File: src/rtl/multi_port_fifo.sv
// rtl/multi_port_fifo.sv - multi-port first-word-fall-through FIFO with register storage
//
// Purpose: accepts up to WRITE_PORTS entries and retires up to READ_PORTS
// entries per clock. A push is all-or-nothing. Sparse push masks are
// compacted in ascending lane order. A pop retires the contiguous run of set
// bits starting at lane 0. All outputs depend only on registered state.
//
// Ports:
//   clk          - clock; all state updates on the rising edge
//   rst          - synchronous active-high reset
//   flush_i      - synchronous clear of all contents
//   push_i       - per-lane push request (WRITE_PORTS bits)
//   data_i       - per-lane write data; lane k at [k*DATA_WIDTH +: DATA_WIDTH]
//   push_ready_o - free slots >= WRITE_PORTS
//   pop_i        - per-lane pop request (READ_PORTS bits)
//   valid_o      - valid_o[i] = usage_o > i
//   data_o       - i-th oldest entry at [i*DATA_WIDTH +: DATA_WIDTH]
//   usage_o      - stored entry count
//   free_o       - DEPTH - usage_o
module multi_port_fifo #(
    parameter int DEPTH       = 16,
    parameter int DATA_WIDTH  = 32,
    parameter int WRITE_PORTS = 2,
    parameter int READ_PORTS  = 2,
    localparam int CNT_WIDTH  = $clog2(DEPTH + 1)
) (
    input  logic                              clk,
    input  logic                              rst,
    input  logic                              flush_i,
    input  logic [WRITE_PORTS-1:0]            push_i,
    input  logic [WRITE_PORTS*DATA_WIDTH-1:0] data_i,
    output logic                              push_ready_o,
    input  logic [READ_PORTS-1:0]             pop_i,
    output logic [READ_PORTS-1:0]             valid_o,
    output logic [READ_PORTS*DATA_WIDTH-1:0]  data_o,
    output logic [CNT_WIDTH-1:0]              usage_o,
    output logic [CNT_WIDTH-1:0]              free_o
);

    localparam int PW        = CNT_WIDTH + 1;
    localparam int PTR_WIDTH = (DEPTH > 1) ? $clog2(DEPTH) : 1;

    logic [DATA_WIDTH-1:0] mem_q [DEPTH];
    logic [DATA_WIDTH-1:0] mem_d [DEPTH];
    logic [CNT_WIDTH-1:0]  rd_ptr_q, rd_ptr_d;
    logic [CNT_WIDTH-1:0]  wr_ptr_q, wr_ptr_d;
    logic [CNT_WIDTH-1:0]  count_q, count_d;
    logic [CNT_WIDTH-1:0]  n_push;
    logic [CNT_WIDTH-1:0]  n_pop;
    logic [CNT_WIDTH-1:0]  wr_slot;
    logic                  pop_stop;

    // (ptr + off) mod DEPTH. ptr < DEPTH and off <= DEPTH, so the sum is below
    // 2*DEPTH and a single conditional subtract suffices for any DEPTH.
    function automatic logic [CNT_WIDTH-1:0] wrap_add(input logic [CNT_WIDTH-1:0] ptr,
                                                      input logic [CNT_WIDTH-1:0] off);
        logic [PW-1:0] sum;
        sum = {1'b0, ptr} + {1'b0, off};
        if (sum >= PW'(DEPTH)) begin
            sum = sum - PW'(DEPTH);
        end
        return sum[CNT_WIDTH-1:0];
    endfunction

    assign usage_o      = count_q;
    assign free_o       = CNT_WIDTH'(DEPTH) - count_q;
    assign push_ready_o = (free_o >= CNT_WIDTH'(WRITE_PORTS));

    for (genvar i = 0; i < READ_PORTS; i++) begin : g_rd
        logic [CNT_WIDTH-1:0] rd_slot;
        assign rd_slot                             = wrap_add(rd_ptr_q, CNT_WIDTH'(i));
        assign valid_o[i]                          = (count_q > CNT_WIDTH'(i));
        assign data_o[i*DATA_WIDTH +: DATA_WIDTH]  = mem_q[rd_slot[PTR_WIDTH-1:0]];
    end

    always_comb begin
        mem_d    = mem_q;
        rd_ptr_d = rd_ptr_q;
        wr_ptr_d = wr_ptr_q;
        count_d  = count_q;
        n_push   = '0;
        n_pop    = '0;
        wr_slot  = '0;
        pop_stop = 1'b0;

        if (!flush_i) begin
            // Compaction: the running count of set lanes is the slot offset.
            if (push_ready_o && !rst) begin
                for (int k = 0; k < WRITE_PORTS; k++) begin
                    if (push_i[k]) begin
                        wr_slot = wrap_add(wr_ptr_q, n_push);
                        mem_d[wr_slot[PTR_WIDTH-1:0]] = data_i[k*DATA_WIDTH +: DATA_WIDTH];
                        n_push = n_push + CNT_WIDTH'(1);
                    end
                end
            end
            // Only the unbroken run of (pop & valid) from lane 0 is retired.
            for (int i = 0; i < READ_PORTS; i++) begin
                if (!pop_stop && pop_i[i] && valid_o[i]) begin
                    n_pop = n_pop + CNT_WIDTH'(1);
                end else begin
                    pop_stop = 1'b1;
                end
            end
            wr_ptr_d = wrap_add(wr_ptr_q, n_push);
            rd_ptr_d = wrap_add(rd_ptr_q, n_pop);
            count_d  = count_q + n_push - n_pop;
        end else begin
            rd_ptr_d = '0;
            wr_ptr_d = '0;
            count_d  = '0;
        end
    end

    always_ff @(posedge clk) begin
        if (rst) begin
            rd_ptr_q <= '0;
            wr_ptr_q <= '0;
            count_q  <= '0;
        end else begin
            rd_ptr_q <= rd_ptr_d;
            wr_ptr_q <= wr_ptr_d;
            count_q  <= count_d;
        end
    end

    // Storage is intentionally not reset; validity is tracked by count_q.
    always_ff @(posedge clk) begin
        mem_q <= mem_d;
    end

endmodule

File: config.mk
export PLATFORM = ihp-sg13g2
export DESIGN_NAME = multi_port_fifo
export DESIGN_NICKNAME = d
export VERILOG_FILES = /design/src/rtl/multi_port_fifo.sv
export SDC_FILE = /design/constraint.sdc
export NUM_CORES = 2
export LEC_CHECK = 0
export ABC_AREA = 1
export ABC_CLOCK_PERIOD_IN_PS = 2500
export BUFFER_PORTS_ARGS = -buffer_cell sg13g2_buf_2
export CAP_MARGIN = 20
export CORE_MARGIN = 20
export CORE_UTILIZATION = 60
export CTS_CLUSTER_DIAMETER = 80
export DETAILED_ROUTE_END_ITERATION = 7
export PLACE_DENSITY = 0.86
export SKIP_CTS_REPAIR_TIMING = 1
export SYNTH_ARGS = -nofsm -noshare
export SYNTH_HDL_FRONTEND = slang
export SYNTH_SLANG_ARGS = --single-unit
File: constraint.sdc
create_clock -name clk -period 2.5 [get_ports clk]
set_input_delay 0.25 -clock clk [delete_from_list [all_inputs] [get_ports clk]]
set_output_delay 0.25 -clock clk [all_outputs]
set_load 0.1 [all_outputs]
==> results.json <==
{
  "overflow": 0,
  "yosys_warnings": 1,
  "start_util_pct": 60.9,
  "wl_um": 173000,
  "r2r_cells": 10,
  "die_h_um": 350,
  "placed_area_um2": 64000,
  "grt_max_degree": 17,
  "worstHoldPathType": "primary input to register",
  "cts_max_path_buffers": 3,
  "endpoint_kind": "register",
  "stdcell_area_um2": 69300,
  "path_clk_slew_ns": 0.03,
  "peakVddDrop_mv": 26.1,
  "htree_levels": 4,
  "core_um2": 94800,
  "cts_tree": "done",
  "drv_fanout": 1,
  "via_count": 36400,
  "ys_ff_latch": 525,
  "critPathRequiredTime_ns": 2.69,
  "place_hpwl_um": 128000,
  "maxSlewViolCount": 0,
  "n_fill_cell": 4102,
  "cellPowerDensity_nw_per_um2": 348,
  "post-route-period-util_pct": 98.8,
  "synth_area_um2": 57700,
  "grt_usage_pct": 17.4,
  "cts-buffers-inserted": 84,
  "stdcell_count": 4896,
  "worstPathArrival_ns": 2.66,
  "fmax_ghz": 0.405,
  "area_delta_synth_final_pct": 20.0,
  "yosysSeqAreaShare_pct": 44.6,
  "clk_latency_ns": 0.35,
  "cts_root_buffer": "buf_16",
  "fin_ws_ns": 0.0308,
  "violations": "fanout limit",
  "critPathSlowestCell": "dlygate4sd3_1",
  "first_pass_iters": 7,
  "critical-path-top-delay-family": "buffers and inverters",
  "fp.dieW_um": 350,
  "skew_ns": 0.0119,
  "dieArea_um2": 123000,
  "n_antenna_cell": 0,
  "setup_viol": 0,
  "status": "finished, violations left",
  "critical_path_depth": 10,
  "viasPerCell": 7.44,
  "place_congestion": 0.550,
  "pre_cts_ws_ns": 0.157,
  "total_leakage_power_nw": 2080,
  "taps": 0,
  "drtIter0Drc": 4240,
  "maxCapViolCount": 0,
  "p_total_mw": 24.1,
  "start_kind": "register",
  "syn_inst": 3883,
  "num-nets-final": 4952,
  "wl_per_cell_um": 35.4,
  "layout-drive-gt1-share_pct": 8.84,
  "synth_cell_type_count": 30,
  "numPortBuffers": 147,
  "row_count": 81,
  "cpMostUsedCell": "nand2_2",
  "tightest_slew_ns": 0.679,
  "placed_cells_incl_taps": 4757,
  "hold_viol": 0,
  "syn_area_per_cell_um2": 14.9,
  "crit_path_max_fanout": 8,
  "slowest_delay_ns": 0.42,
  "relSlewSlack_pct": 72.9,
  "grt_pass1_wl_um": 249000,
  "grt_pass1_vias": 32600,
  "pin_count": 148,
  "crit_chain": "nand2_2 -> nor2_2 -> xnor2_1 -> nand2_2 -> nor2b_2 -> buf_4 -> buf_1 -> a22oi_1 -> dlygate4sd3_1 -> o21ai_1",
  "period_needed_ns": 2.47,
  "antenna_found_initial": 0,
  "drc": 0,
  "cp_num_buf_inv": 3,
  "cts_sinks": 525,
  "timing_worst_setup_path_type": "register to register",
  "holdPathStages": 3,
  "postRouteAntennaNets": 0,
  "finish.utilization_pct": 73.1
}
power breakdown:
group	internal, mW	switching (mW)	total (mW)
sequential	11.7	0.179	11.9
clock	5.72	2.81	8.53
combinational	1.12	2.53	3.65
registers in the layout, summed over array words and instances (netlist names):
register / flops
usage_o: 5
mem_q: 512
rd_ptr_q: 4
wr_ptr_q: 4
worst register-to-register path, stage by stage (launching register included):
cell           delay [ns]
dfrbpq_1             0.25
nand2_2              0.12
nor2_2               0.11
xnor2_1              0.27
nand2_2              0.18
nor2b_2              0.25
buf_4                0.24
buf_1                0.26
a22oi_1              0.10
dlygate4sd3_1        0.42
o21ai_1              0.12
per-stage QoR:
step	hold WS, ns	TNS (ns)
6_report	0.139	0
5_1_grt	0.0657	-0.237
4_1_cts	0.0778	-0.489
3_5_place_dp	0.294	0
3_3_place_gp	0.288	0
2_1_floorplan	0.277	0
cell type report:
class / count / area (um^2) / share of cell area (%)
clock buffer: 99 / 4470 / 6.45
multi-input combinational: 2787 / 25900 / 37.3
sequential: 525 / 25700 / 37.1
tie: 525 / 3810 / 5.50
inverter: 28 / 158 / 0.228
clock inverter: 2 / 12.7 / 0.0183
timing repair buffer: 930 / 9240 / 13.3
Yosys cell counts (all sizes together):
master | count | area (um^2)
a21o | 1 | 12.7
a21oi | 102 | 942
a221oi | 46 | 668
a22oi | 862 | 9350
and2 | 18 | 163
and3 | 1 | 12.7
buf | 542 | 6000
dfrbpq | 525 | 25700
inv | 28 | 158
nand2 | 802 | 5880
nand2b | 2 | 29.0
nand3 | 303 | 2750
nand3b | 1 | 12.7
nand4 | 29 | 316
nor2 | 31 | 250
nor2b | 21 | 230
nor3 | 11 | 99.8
o21ai | 546 | 4950
tiehi | 1 | 7.26
xnor2 | 9 | 131
xor2 | 2 | 29.0
placed cells by master (no fill, tap or decap), types with 24 or more instances in the layout:
| master | synthesis | layout |
|---|---|---|
| dfrbpq_1 | 525 | 525 |
| a21oi_1 | 99 | 99 |
| dlygate4sd3_1 | 0 | 38 |
| o21ai_1 | 546 | 546 |
| nor2_1 | 24 | 24 |
| buf_16 | 1 | 132 |
| buf_4 | 26 | 33 |
| nand2_1 | 787 | 785 |
| inv_1 | 25 | 26 |
| a221oi_1 | 46 | 46 |
| a22oi_1 | 862 | 862 |
| buf_2 | 34 | 208 |
| tiehi | 1 | 525 |
| nand3_1 | 303 | 303 |
| buf_1 | 372 | 603 |
| nand4_1 | 29 | 29 |
path summary, 6_finish.rpt:
check | start | end | slack (ns)
setup / recovery | wr_ptr_q[0] | mem_q[211] | 0.03
hold / removal | data_i[40] | mem_q[40] | 0.14
setup reg to reg | wr_ptr_q[0] | mem_q[211] | 0.03
hold reg to reg | mem_q[377] | mem_q[377] | 0.30
kinds of logic after synthesis:
kind of cell	share of synthesized area, %
AOI/OAI and AO/OA	27.6
xor gates and xnor gates	0.277
buffers and inverters	10.7
DFF	44.6
other	0.0126
and+or+nand+nor	16.9
layer usage:
layer | share of wire [%] | track usage, % | wire, um
Metal2 | 40 | 40.4 | 70000
Metal5 | 1.2 | 0.287 | 2040
Metal4 | 15 | 2.53 | 25700
Metal3 | 44 | 27.7 | 75400
No activity file was read; power rests on OpenSTA's default activity.
